[src/rtl/dac_slew_feeder.sv]
// Sample-strobe generator and slew-limited data driver for the sigma-delta DAC stage.
// Data steps toward a loaded target by at most `step` per strobe, so setpoint changes never jump.
module dac_slew_feeder #(
  parameter int WIDTH = 8,
  parameter int DIV_WIDTH = 16,
  parameter logic [WIDTH-1:0] INIT_VALUE = '0
) (
  input  logic                 clk,
  input  logic                 rst,
  input  logic [DIV_WIDTH-1:0] div,
  input  logic                 load,
  input  logic [WIDTH-1:0]     target_in,
  input  logic [WIDTH-1:0]     step_in,
  output logic [WIDTH-1:0]     data,
  output logic                 ena,
  output logic                 busy,
  output logic                 done
);

  typedef enum logic {IDLE, RAMP} state_t;

  state_t               state;
  logic [DIV_WIDTH-1:0] cnt;
  logic [WIDTH-1:0]     target;
  logic [WIDTH-1:0]     step;
  logic                 tick;
  logic [WIDTH:0]       diff;
  logic [WIDTH:0]       mag;
  logic                 reach;

  assign tick = (cnt == '0);

  // diff is two's complement in WIDTH+1 bits; its top bit is the direction of travel.
  always_comb begin
    diff  = {1'b0, target} - {1'b0, data};
    mag   = diff[WIDTH] ? (~diff + 1'b1) : diff;
    reach = (step == '0) || (mag <= {1'b0, step});
  end

  // busy is the registered image of state == RAMP and serves as the state observation point.
  always_ff @(posedge clk or posedge rst) begin
    if (rst) begin
      cnt    <= '0;
      ena    <= 1'b0;
      data   <= INIT_VALUE;
      target <= INIT_VALUE;
      step   <= '0;
      state  <= IDLE;
      busy   <= 1'b0;
      done   <= 1'b0;
    end else begin
      ena  <= tick;
      done <= 1'b0;
      cnt  <= tick ? div : cnt - 1'b1;

      if (tick && state == RAMP) begin
        if (reach) begin
          data  <= target;
          state <= IDLE;
          busy  <= 1'b0;
          done  <= 1'b1;
        end else if (!diff[WIDTH]) begin
          data <= data + step;
        end else begin
          data <= data - step;
        end
      end

      // A load on a tick lets the tick finish with the old values and defers completion to the next tick.
      if (load) begin
        target <= target_in;
        step   <= step_in;
        if (tick) begin
          state <= RAMP;
          busy  <= 1'b1;
          done  <= 1'b0;
        end else if (target_in != data) begin
          state <= RAMP;
          busy  <= 1'b1;
        end else begin
          state <= IDLE;
          busy  <= 1'b0;
          done  <= 1'b1;
        end
      end
    end
  end

endmodule

[config.mk]
export PLATFORM = asap7
export DESIGN_NAME = dac_slew_feeder
export DESIGN_NICKNAME = d
export VERILOG_FILES = /design/src/rtl/dac_slew_feeder.sv
export SDC_FILE = /design/constraint.sdc
export NUM_CORES = 1
export LEC_CHECK = 0
export BUFFER_PORTS_ARGS = -buffer_cell BUFx2_ASAP7_75t_R
export CAP_MARGIN = 20
export CORE_MARGIN = 0.75
export CORE_UTILIZATION = 25
export CORNER = WC
export DETAILED_ROUTE_END_ITERATION = 7
export HOLD_SLACK_MARGIN = 6.0
export SYNTH_ARGS = -nofsm -noshare
export SYNTH_HDL_FRONTEND = slang
export SYNTH_SLANG_ARGS = --single-unit
export TNS_END_PERCENT = 100
[constraint.sdc]
# times in ps, capacitances in fF
create_clock -name clk -period 2120 [get_ports clk]
set_input_delay 106 -clock clk [delete_from_list [all_inputs] [get_ports clk]]
set_output_delay 106 -clock clk [all_outputs]
set_load 5 [all_outputs]
[asap7_excerpts/config.mk]
# From asap7/config.mk (excerpt)
# The design's config.mk overrides what is set with ?=.
export DONT_USE_CELLS          = *x1p*_ASAP7* *xp*_ASAP7*
export DONT_USE_CELLS          += SDF* ICG*
export MIN_ROUTING_LAYER       ?= M2
export MIN_CLK_ROUTING_LAYER   ?= M4
export MAX_ROUTING_LAYER       ?= M7
[asap7_excerpts/tech.lef]
# From asap7/lef/asap7_tech_1x_201209.lef (excerpt)
LAYER M1
  TYPE ROUTING ;
  DIRECTION VERTICAL ;
  PITCH 0.036 ;
  WIDTH 0.018 ;
END M1
LAYER M2
  TYPE ROUTING ;
  DIRECTION HORIZONTAL ;
  WIDTH 0.018 ;
  PITCH 0.045 0.036 ;
END M2
LAYER M3
  TYPE ROUTING ;
  DIRECTION VERTICAL ;
  PITCH 0.036 ;
  WIDTH 0.018 ;
END M3
LAYER M4
  TYPE ROUTING ;
  DIRECTION HORIZONTAL ;
  PITCH 0.048 ;
  WIDTH 0.024 ;
END M4
LAYER M5
  TYPE ROUTING ;
  DIRECTION VERTICAL ;
  PITCH 0.048 ;
  WIDTH 0.024 ;
END M5
LAYER M6
  TYPE ROUTING ;
  DIRECTION HORIZONTAL ;
  PITCH 0.064 ;
  WIDTH 0.032 ;
END M6
LAYER M7
  TYPE ROUTING ;
  DIRECTION VERTICAL ;
  PITCH 0.064 ;
  WIDTH 0.032 ;
  TYPE ROUTING ;
  DIRECTION VERTICAL ;
END M7
# From asap7/lef/asap7sc7p5t_28_R_1x_220121a.lef (excerpt)
SITE asap7sc7p5t
  CLASS CORE ;
  SIZE 0.054 BY 0.270 ;
END asap7sc7p5t
[asap7_excerpts/setRC.tcl]
# From asap7/setRC.tcl (excerpt)
# kohm/um and fF/um, for estimates until the routed wires are extracted.
set_layer_rc -layer M2 -resistance 4.62311E-02 -capacitance 1.84542E-01
set_layer_rc -layer M3 -resistance 3.63251E-02 -capacitance 1.53955E-01
set_layer_rc -layer M4 -resistance 2.03083E-02 -capacitance 1.89434E-01
set_layer_rc -layer M5 -resistance 1.93005E-02 -capacitance 1.71593E-01
set_layer_rc -layer M6 -resistance 1.18619E-02 -capacitance 1.76146E-01
set_layer_rc -layer M7 -resistance 1.25311E-02 -capacitance 1.47030E-01
set_wire_rc -signal -resistance 3.23151E-02 -capacitance 1.73323E-01
set_wire_rc -clock -resistance 5.13971E-02 -capacitance 1.44549E-01
[asap7_excerpts/cells.lib]
/* Excerpt of the cell library that the flow read, with its values unchanged. Cells: for some kinds
   of gate, the type with the most total area after synthesis. Some cells of the worst setup path
   after layout are included. Delay tables are given for some arcs of that path, cut to the rows and
   columns near its slews and loads. Where several tables fit an arc's edges, the slowest sets its
   delay; tables that set no delay on this path are left out. Units and nominal conditions, the same
   in each file, are given once. Everything else is left out. */
/* asap7/lib/NLDM/asap7sc7p5t_AO_RVT_SS_nldm_211120.lib.gz */
library (asap7sc7p5t_AO_RVT_SS_nldm_211120) {
  delay_model : table_lookup;
  capacitive_load_unit (1,ff);
  leakage_power_unit : "1pW";
  time_unit : "1ps";
  voltage_unit : "1V";
  input_threshold_pct_fall : 50;
  input_threshold_pct_rise : 50;
  nom_temperature : 100;
  nom_voltage : 0.63;
  output_threshold_pct_fall : 50;
  output_threshold_pct_rise : 50;
  slew_lower_threshold_pct_fall : 10;
  slew_lower_threshold_pct_rise : 10;
  slew_upper_threshold_pct_fall : 90;
  slew_upper_threshold_pct_rise : 90;
  operating_conditions (PVT_0P63V_100C) {
    process : 1;
    temperature : 100;
    voltage : 0.63;
  }
  lu_table_template (delay_template_7x7_x1) {
    variable_1 : input_net_transition;
    variable_2 : total_output_net_capacitance;
  }
  cell (AOI211x1_ASAP7_75t_R) {
    area : 0.17496;
    pin (Y) {
      direction : output;
      function : "(!A1 * !B * !C) + (!A2 * !B * !C)";
      max_capacitance : 46.08;
      timing () {
        related_pin : "A2";
        timing_sense : negative_unate;
        timing_type : combinational;
        cell_fall (delay_template_7x7_x1) {
          index_1 ("40, 80");
          index_2 ("0.72, 1.44, 2.88");
          values ( \
            "32.2798, 38.9052, 51.6994", \
            "43.2358, 51.6039, 65.8534" \
          );
        }
      }
    }
    pin (A1) {
      direction : input;
      capacitance : 0.760731;
      rise_capacitance : 0.758134;
      fall_capacitance : 0.760731;
    }
    pin (A2) {
      direction : input;
      capacitance : 0.842862;
      rise_capacitance : 0.833361;
      fall_capacitance : 0.842862;
    }
    pin (B) {
      direction : input;
      capacitance : 0.820116;
      rise_capacitance : 0.811382;
      fall_capacitance : 0.820116;
    }
    pin (C) {
      direction : input;
      capacitance : 0.904409;
      rise_capacitance : 0.904409;
      fall_capacitance : 0.901558;
    }
  }
}
/* asap7/lib/NLDM/asap7sc7p5t_INVBUF_RVT_SS_nldm_220122.lib.gz */
library (asap7sc7p5t_INVBUF_RVT_SS_nldm_211120) {
  lu_table_template (delay_template_7x7_x1) {
    variable_1 : input_net_transition;
    variable_2 : total_output_net_capacitance;
  }
  cell (INVx8_ASAP7_75t_R) {
    area : 0.1458;
    pin (Y) {
      direction : output;
      function : "!A";
      max_capacitance : 368.64;
      timing () {
        related_pin : "A";
        timing_sense : negative_unate;
        timing_type : combinational;
        cell_rise (delay_template_7x7_x1) {
          index_1 ("80, 160");
          index_2 ("5.76, 11.52");
          values ( \
            "25.5832, 35.2043", \
            "33.3801, 46.459" \
          );
        }
      }
    }
    pin (A) {
      direction : input;
      capacitance : 4.27389;
      rise_capacitance : 4.27376;
      fall_capacitance : 4.27389;
    }
  }
}
/* asap7/lib/NLDM/asap7sc7p5t_OA_RVT_SS_nldm_211120.lib.gz */
library (asap7sc7p5t_OA_RVT_SS_nldm_211120) {
  cell (OA21x2_ASAP7_75t_R) {
    area : 0.10206;
    leakage_power () {
      value : 2495.68;
    }
    pin (Y) {
      direction : output;
      function : "(A1 * B) + (A2 * B)";
      max_capacitance : 92.16;
    }
    pin (A1) {
      direction : input;
      capacitance : 0.513005;
      rise_capacitance : 0.508331;
      fall_capacitance : 0.513005;
    }
    pin (A2) {
      direction : input;
      capacitance : 0.542924;
      rise_capacitance : 0.542924;
      fall_capacitance : 0.542145;
    }
    pin (B) {
      direction : input;
      capacitance : 0.531608;
      rise_capacitance : 0.531608;
      fall_capacitance : 0.525547;
    }
  }
}
/* asap7/lib/NLDM/asap7sc7p5t_SEQ_RVT_SS_nldm_220123.lib */
library (asap7sc7p5t_SEQ_RVT_SS_nldm_220123) {
  lu_table_template (delay_template_7x7) {
    variable_1 : input_net_transition;
    variable_2 : total_output_net_capacitance;
  }
  cell (DFFASRHQNx1_ASAP7_75t_R) {
    area : 0.37908;
    leakage_power () {
      value : 4004.39;
    }
    pin (QN) {
      direction : output;
      function : "IQN";
      max_capacitance : 46.08;
      timing () {
        related_pin : "CLK";
        timing_sense : non_unate;
        timing_type : rising_edge;
        cell_fall (delay_template_7x7) {
          index_1 ("20, 40");
          index_2 ("5.76, 11.52, 23.04");
          values ( \
            "129.978, 162.66, 220.817", \
            "136.878, 169.595, 227.733" \
          );
        }
      }
    }
    pin (CLK) {
      direction : input;
      capacitance : 0.433982;
      rise_capacitance : 0.433982;
      fall_capacitance : 0.433396;
    }
    pin (D) {
      direction : input;
      capacitance : 0.527811;
      rise_capacitance : 0.527811;
      fall_capacitance : 0.521693;
    }
    pin (RESETN) {
      direction : input;
      capacitance : 0.704025;
      rise_capacitance : 0.704025;
      fall_capacitance : 0.701066;
    }
    pin (SETN) {
      direction : input;
      capacitance : 1.02641;
      rise_capacitance : 1.02641;
      fall_capacitance : 1.0259;
    }
    ff (IQN,IQNN) {
      clear : "!SETN";
      clocked_on : "CLK";
      next_state : "!D";
      preset : "!RESETN";
    }
  }
}
/* asap7/lib/NLDM/asap7sc7p5t_SIMPLE_RVT_SS_nldm_211120.lib.gz */
library (asap7sc7p5t_SIMPLE_RVT_SS_nldm_211120) {
  lu_table_template (delay_template_7x7_x1) {
    variable_1 : input_net_transition;
    variable_2 : total_output_net_capacitance;
  }
  cell (AND2x2_ASAP7_75t_R) {
    area : 0.08748;
    leakage_power () {
      value : 2258.46;
    }
    pin (Y) {
      direction : output;
      function : "(A * B)";
      max_capacitance : 92.16;
      timing () {
        related_pin : "B";
        timing_sense : positive_unate;
        timing_type : combinational;
        cell_rise (delay_template_7x7_x1) {
          index_1 ("10, 20, 40");
          index_2 ("1.44, 2.88, 5.76");
          values ( \
            "29.6422, 35.3243, 45.3045", \
            "32.8624, 38.5289, 48.544", \
            "39.1545, 44.7979, 54.791" \
          );
        }
      }
    }
    pin (A) {
      direction : input;
      capacitance : 0.447496;
      rise_capacitance : 0.447496;
      fall_capacitance : 0.437154;
    }
    pin (B) {
      direction : input;
      capacitance : 0.490388;
      rise_capacitance : 0.489888;
      fall_capacitance : 0.490388;
    }
  }
  cell (FAx1_ASAP7_75t_R) {
    area : 0.20412;
    pin (CON) {
      direction : output;
      function : "(!A * !B) + (!A * !CI) + (!B * !CI)";
      max_capacitance : 46.08;
      timing () {
        related_pin : "B";
        timing_sense : negative_unate;
        timing_type : combinational;
        when : "(!A * CI)";
        cell_rise (delay_template_7x7_x1) {
          index_1 ("20, 40");
          index_2 ("0.72, 1.44, 2.88");
          values ( \
            "35.271, 44.8425, 63.7825", \
            "41.2688, 50.8346, 69.5097" \
          );
        }
      }
    }
    pin (SN) {
      direction : output;
      function : "(A * B * !CI) + (A * !B * CI) + (!A * B * CI) + (!A * !B * !CI)";
      max_capacitance : 46.08;
    }
    pin (A) {
      direction : input;
      capacitance : 1.68142;
      rise_capacitance : 1.68142;
      fall_capacitance : 1.67812;
    }
    pin (B) {
      direction : input;
      capacitance : 1.83977;
      rise_capacitance : 1.83875;
      fall_capacitance : 1.83977;
    }
    pin (CI) {
      direction : input;
      capacitance : 1.3961;
      rise_capacitance : 1.3915;
      fall_capacitance : 1.3961;
    }
  }
  cell (NAND2x1_ASAP7_75t_R) {
    area : 0.08748;
    leakage_power () {
      value : 1019.9;
    }
    pin (Y) {
      direction : output;
      function : "(!A) + (!B)";
      max_capacitance : 46.08;
      timing () {
        related_pin : "B";
        timing_sense : negative_unate;
        timing_type : combinational;
        cell_rise (delay_template_7x7_x1) {
          index_1 ("10, 20, 40");
          index_2 ("0.72, 1.44");
          values ( \
            "13.9611, 18.9133", \
            "17.548, 22.3197", \
            "23.1055, 29.3877" \
          );
        }
      }
    }
    pin (A) {
      direction : input;
      capacitance : 0.924899;
      rise_capacitance : 0.924899;
      fall_capacitance : 0.89242;
    }
    pin (B) {
      direction : input;
      capacitance : 0.924444;
      rise_capacitance : 0.924352;
      fall_capacitance : 0.924444;
    }
  }
  cell (XNOR2x2_ASAP7_75t_R) {
    area : 0.16038;
    leakage_power () {
      value : 3279.96;
    }
    pin (Y) {
      direction : output;
      function : "(A * B) + (!A * !B)";
      max_capacitance : 92.16;
      timing () {
        related_pin : "B";
        timing_sense : positive_unate;
        timing_type : combinational;
        when : "A";
        cell_fall (delay_template_7x7_x1) {
          index_1 ("10, 20, 40, 80, 160");
          index_2 ("1.44, 2.88");
          values ( \
            "41.0996, 46.6549", \
            "43.4133, 48.9818", \
            "48.033, 53.5825", \
            "56.0522, 61.7582", \
            "67.5541, 73.6291" \
          );
        }
      }
    }
    pin (A) {
      direction : input;
      capacitance : 0.902191;
      rise_capacitance : 0.901377;
      fall_capacitance : 0.902191;
    }
    pin (B) {
      direction : input;
      capacitance : 0.858791;
      rise_capacitance : 0.858791;
      fall_capacitance : 0.773648;
    }
  }
}
Cells and area after synthesis, for the excerpt's cell types

Instances and area:

| cell                          | number | area of all instances (µm²) |
|---|---|---|
| DFFASRHQNx1                   | 43     | 16.300 |
| XNOR2x2                       | 35     | 5.613 |
| NAND2x1                       | 37     | 3.237 |
| AND2x2                        | 32     | 2.799 |
| OA21x2                        | 24     | 2.449 |
| AOI211x1                      | 5      | 0.875 |
| FAx1                          | 4      | 0.816 |
| INVx8                         | 1      | 0.146 |
| types not in the excerpt (39) | 227    | 24.130 |
| total                         | 408    | 56.366 |

Slew, load and delay along the final worst setup path

Extracted parasitics: loads include the wires, and delays are computed at the effective capacitance, not at the whole load.

Path type: register to register
Clock arrival at the launching flip-flop: 82.3 ps

Arcs:

| cell        | timing arc | edge in and out | input wire delay (ps) | input transition (ps) | load capacitance (fF) | cell delay (ps) | output arrival (ps) |
|---|---|---|---|---|---|---|---|
| DFFASRHQNx1 | CLK to QN  | rise to fall    | 0.0                   | 39.8                  | 8.40                  | 151.5           | 233.8 |
| INVx8       | A to Y     | fall to rise    | 0.6                   | 116.2                 | 2.21                  | 22.2            | 256.6 |
| AND2x2      | B to Y     | rise to rise    | 0.1                   | 29.2                  | 1.52                  | 36.0            | 292.8 |
| FAx1        | CI to CON  | rise to fall    | 0.2                   | 20.4                  | 2.60                  | 41.8            | 334.8 |
| AND2x2      | B to Y     | fall to fall    | 0.2                   | 82.1                  | 0.50                  | 49.1            | 384.1 |
| AO221x1     | C to Y     | fall to fall    | 0.0                   | 15.5                  | 2.02                  | 56.1            | 440.2 |
| AO221x2     | B1 to Y    | fall to fall    | 0.1                   | 34.9                  | 4.58                  | 71.1            | 511.4 |
| NAND2x1     | A to Y     | fall to rise    | 0.5                   | 41.3                  | 10.15                 | 88.1            | 600.0 |
| AOI21x1     | B to Y     | rise to fall    | 0.3                   | 162.0                 | 0.84                  | 37.2            | 637.4 |
| XNOR2x2     | B to Y     | fall to fall    | 0.0                   | 42.8                  | 1.87                  | 50.2            | 687.7 |
| FAx1        | B to CON   | fall to rise    | 0.1                   | 22.7                  | 0.61                  | 34.7            | 722.5 |
| INVx1       | A to Y     | rise to fall    | 0.0                   | 70.4                  | 2.57                  | 38.6            | 761.1 |
| FAx1        | CI to CON  | fall to rise    | 0.2                   | 42.7                  | 0.61                  | 37.5            | 798.8 |
| INVx1       | A to Y     | rise to fall    | 0.0                   | 74.3                  | 2.11                  | 36.1            | 834.9 |
| MAJx2       | B to Y     | fall to fall    | 0.2                   | 39.8                  | 0.96                  | 51.5            | 886.6 |
| MAJx2       | C to Y     | fall to fall    | 0.1                   | 20.9                  | 0.89                  | 43.7            | 930.4 |
| XNOR2x2     | B to Y     | fall to fall    | 0.1                   | 19.9                  | 1.76                  | 44.5            | 975.0 |
| NAND2x1     | B to Y     | fall to rise    | 0.2                   | 20.6                  | 1.04                  | 19.8            | 995.1 |
| AOI211x1    | A2 to Y    | rise to fall    | 0.1                   | 50.2                  | 1.04                  | 38.2            | 1033.4 |
| AOI211x1    | C to Y     | fall to rise    | 0.1                   | 41.9                  | 0.63                  | 26.4            | 1059.8 |

Arrival: 1059.9 ps
Required time: 2170.6 ps
Slack: 1110.7 ps

==> results.sh <==
export IMPL_status="complete, no violations"
export IMPL_drc_errors=0
export IMPL_final_util_pct=28.0
export IMPL_grt_overflow_total=0
export IMPL_cp_buffers_inverters=3
export IMPL_finalMaxSlewViolations=0
export IMPL_rows=55
export IMPL_syn2layout_area_growth_pct=10.4
export IMPL_synth_area_leaders="DFFASRHQNx1 29%, XNOR2x2 10%, NAND2x1 5.7%, AND2x2 5.0%, OA21x2 4.3%"
export IMPL_grt_pass1_vias=3567
export IMPL_drv_cap=0
export IMPL_die_y_um=16.5
export IMPL_path_class="register to register"
export IMPL_yosys_warnings=1
export IMPL_synth_top_cell_area_share_pct=28.9
export IMPL_crit_arrival_ps=1060
export IMPL_die_w_um=16.5
export IMPL_synth_area_um2=56.4
export IMPL_dr_pass1_iters=4
export IMPL_synth_top_area_cell="DFFASRHQNx1"
export IMPL_htree_levels=2
export IMPL_post_drt_via_cell_ratio=6.44
export IMPL_diodes=0
export IMPL_avgSynthCellArea_um2=0.138
export IMPL_finalNetCount=515
export IMPL_multi_input_area_um2=35.1
export IMPL_postCtsSetupBuffers=0
export IMPL_core_region_area_um2=222
export IMPL_slew_headroom_pct=21.9
export IMPL_ys_seq_elements=43
export IMPL_setup_ws_ps=1111
export IMPL_cp_required_ps=2171
export IMPL_endpoint_kind="register"
export IMPL_dpl_worst_slack_ps=1121
export IMPL_root_buffer="BUFx4"
export IMPL_async_reset_ff_share_pct=100
export IMPL_cellLeakagePower_nw=656
export IMPL_dp_cells=579
export IMPL_regArea_um2=16.3
export IMPL_grt_pass1_wl_um=1750
export IMPL_dpl_cell_area_um2=61.6
export IMPL_fillCellCount=1036
export IMPL_cts_buffers=5
export IMPL_skew_ps=7.67
export IMPL_final_area_um2=62.2
export IMPL_worst_path_largest_cell_delay_ps=151
export IMPL_path_cells="INVx8 > AND2x2 > FAx1 > AND2x2 > AO221x1 > AO221x2 > NAND2x1 > AOI21x1 > XNOR2x2 > FAx1 > INVx1 > FAx1 > INVx1 > MAJx2 > MAJx2 > XNOR2x2 > NAND2x1 > AOI211x1 > AOI211x1"
export IMPL_ys_flop_type="DFFASRHQNx1"
export IMPL_clock_path_buffers=2
export IMPL_ant_nets=0
export IMPL_post_route_min_period_ps=1009
export IMPL_drtIter0Drc=64
export IMPL_path_common_cell="FAx1"
export IMPL_grt_usage_pct=5.03
export IMPL_max_freq_mhz=991
export IMPL_tightestPinTransition_ps=250
export IMPL_path_clk_slew_ps=40
export IMPL_setup_violations_final=0
export IMPL_ir_worst_vdd_uv=247
export IMPL_holdCritPathClass="input port to async pin"
export IMPL_fin_crit_sh_pct=47.6
export IMPL_crit_fanout=11
export IMPL_totalWireLength_um=1120
export IMPL_hpwl_um=883
export IMPL_cts_resized_gates=0
export IMPL_critPathTopFamily="compound AO/OA/AOI/OAI gates"
export IMPL_drt_wirelength_per_cell_um=1.91
export IMPL_ys_seq_area_share_pct=28.9
export IMPL_cp_slowest_cell="DFFASRHQNx1"
export IMPL_port_buffers=45
export IMPL_cts_tree="done"
export IMPL_initial_utilization_pct=25.4
export IMPL_grt_setup_unrepaired="no"
export IMPL_netlist_cell_type_count=47
export IMPL_final_cells=586
export IMPL_crit_path_start_kind="register"
export IMPL_p_per_area_mw_per_mm2=716
export IMPL_place_congestion=0.521
export IMPL_cts_sinks=43
export IMPL_ctsHoldBuffers=0
export IMPL_postSynthCellCount=408
export IMPL_io_pins=46
export IMPL_drive_above_1_share_pct=42.6
export IMPL_grt_max_degree=33
export IMPL_fp_dieArea_um2=273
export IMPL_timing_hold_violations_final=0
export IMPL_vias=3775
export IMPL_tns_ps=0
export IMPL_clk_latency_ps=84
[stage by stage]
| stage | hold WS, ps | power, mW |
|---|---|---|
| global route | 44.6 | 0.0463 |
| detailed placement | 85.2 | 0.0351 |
| floorplan | 78.3 | 0.0336 |
| finish | 43.5 | 0.0446 |
| CTS | 43.7 | 0.0449 |
| global placement | 82.2 | 0.0349 |
[registers in the layout (all words and copies together) (netlist names)]
| signal | cells |
|---|---|
| cnt | 16 |
| data | 8 |
| step | 8 |
| target | 8 |
| done | 1 |
| ena | 1 |
| state | 1 |
[worst reg2reg max path, stage by stage, from the launching register on]
cell,delay [ps]
DFFASRHQNx1,151
INVx8,23
AND2x2,36
FAx1,42
AND2x2,49
AO221x1,56
AO221x2,71
NAND2x1,89
AOI21x1,37
XNOR2x2,50
FAx1,35
INVx1,39
FAx1,38
INVx1,36
MAJx2,52
MAJx2,44
XNOR2x2,45
NAND2x1,20
AOI211x1,38
AOI211x1,26
[cell usage after synthesis, drive strengths merged, types with 2 or more instances]
library cell / count
MAJ: 6
XNOR2: 37
NOR3: 2
OA211: 8
INV: 34
AO22: 6
FA: 4
AND2: 33
AO21: 28
XOR2: 14
OA31: 4
NAND3: 4
AO221: 7
AOI211: 5
OR2: 5
OA21: 24
AND5: 4
OR3: 10
DFFASRHQN: 43
OA22: 5
BUF: 28
NOR2: 10
AND3: 20
OR4: 5
AOI21: 9
OAI21: 7
AOI22: 4
NAND2: 37
[layout by cell type, fill, tap and decap left out, types with 2 or more instances in the layout]
cell type	count
XOR2x2	14
AOI22x1	4
AOI21x1	9
OR3x1	10
FAx1	4
XNOR2x1	2
NAND3x1	4
MAJx2	6
AOI211x1	5
OA211x2	8
AO21x1	27
BUFx4	5
NOR2x1	10
NAND2x1	37
AND3x1	20
OA22x2	5
OR4x1	4
TIEHIx1	43
INVx2	8
AO22x1	6
OR2x2	4
DFFASRHQNx1	43
BUFx2	47
XNOR2x2	35
AND2x2	32
AND5x1	4
NOR3x1	2
OAI21x1	7
INVx1	25
AO221x1	5
OA31x2	4
AO221x2	2
OA21x2	24
[power breakdown]
| group | internal, mW | switching (mW) | total, mW |
|---|---|---|---|
| clock network | 0.00370 | 0.00620 | 0.00991 |
| logic | 0.00864 | 0.00893 | 0.0181 |
| registers | 0.0149 | 0.00155 | 0.0165 |
| total | 0.0272 | 0.0167 | 0.0446 |
[cells by family after synthesis]
kind of cell / after synthesis / synth area share, %
buffers and inverters: 62 / 8.82
and+or+nand+nor: 132 / 21.9
xor gates and xnor gates: 51 / 14.6
AOI/OAI and AO/OA: 109 / 22.9
other: 1 / 0.0776
adders and majority gates: 10 / 2.85
DFF: 43 / 28.9
[final timing paths]
kind / from / endpoint / slack [ps] / cells past startpoint
max: data[0]$_DFFE_PP0P_ / data[6]$_DFFE_PP0P_ / 1111 / 19
min: rst / cnt[15]$_DFF_PP0_ / 44 / 2
max reg2reg: data[0]$_DFFE_PP0P_ / data[6]$_DFFE_PP0P_ / 1111 / 19
min reg2reg: cnt[14]$_DFF_PP0_ / cnt[14]$_DFF_PP0_ / 85 / 1
max in group asynchronous: rst / data[4]$_DFFE_PP0P_ / 1910 / 3
min in group clk: step_in[1] / step[1]$_DFFE_PP0P_ / 49 / 2
[per-layer routing]
layer	GRT usage [%]	routed length [um]	up-vias
M1	-	-	1470
M2	11.8	470	2120
M3	10.3	558	163
M4	1.16	67	22
M5	1.13	24	0
M6	0	0	0
M7	0	0	-
[area by class of cell]
class,count,area share (%)
multi-input cells,302,56.3
inverters,34,2.74
tie cells,43,3.02
repair buffers,47,5.50
well taps,110,5.15
clock inverters,2,0.258
flip-flops and latches,43,26.2
clock buffers,5,0.820
No activity file was read; power rests on OpenSTA's default activity.
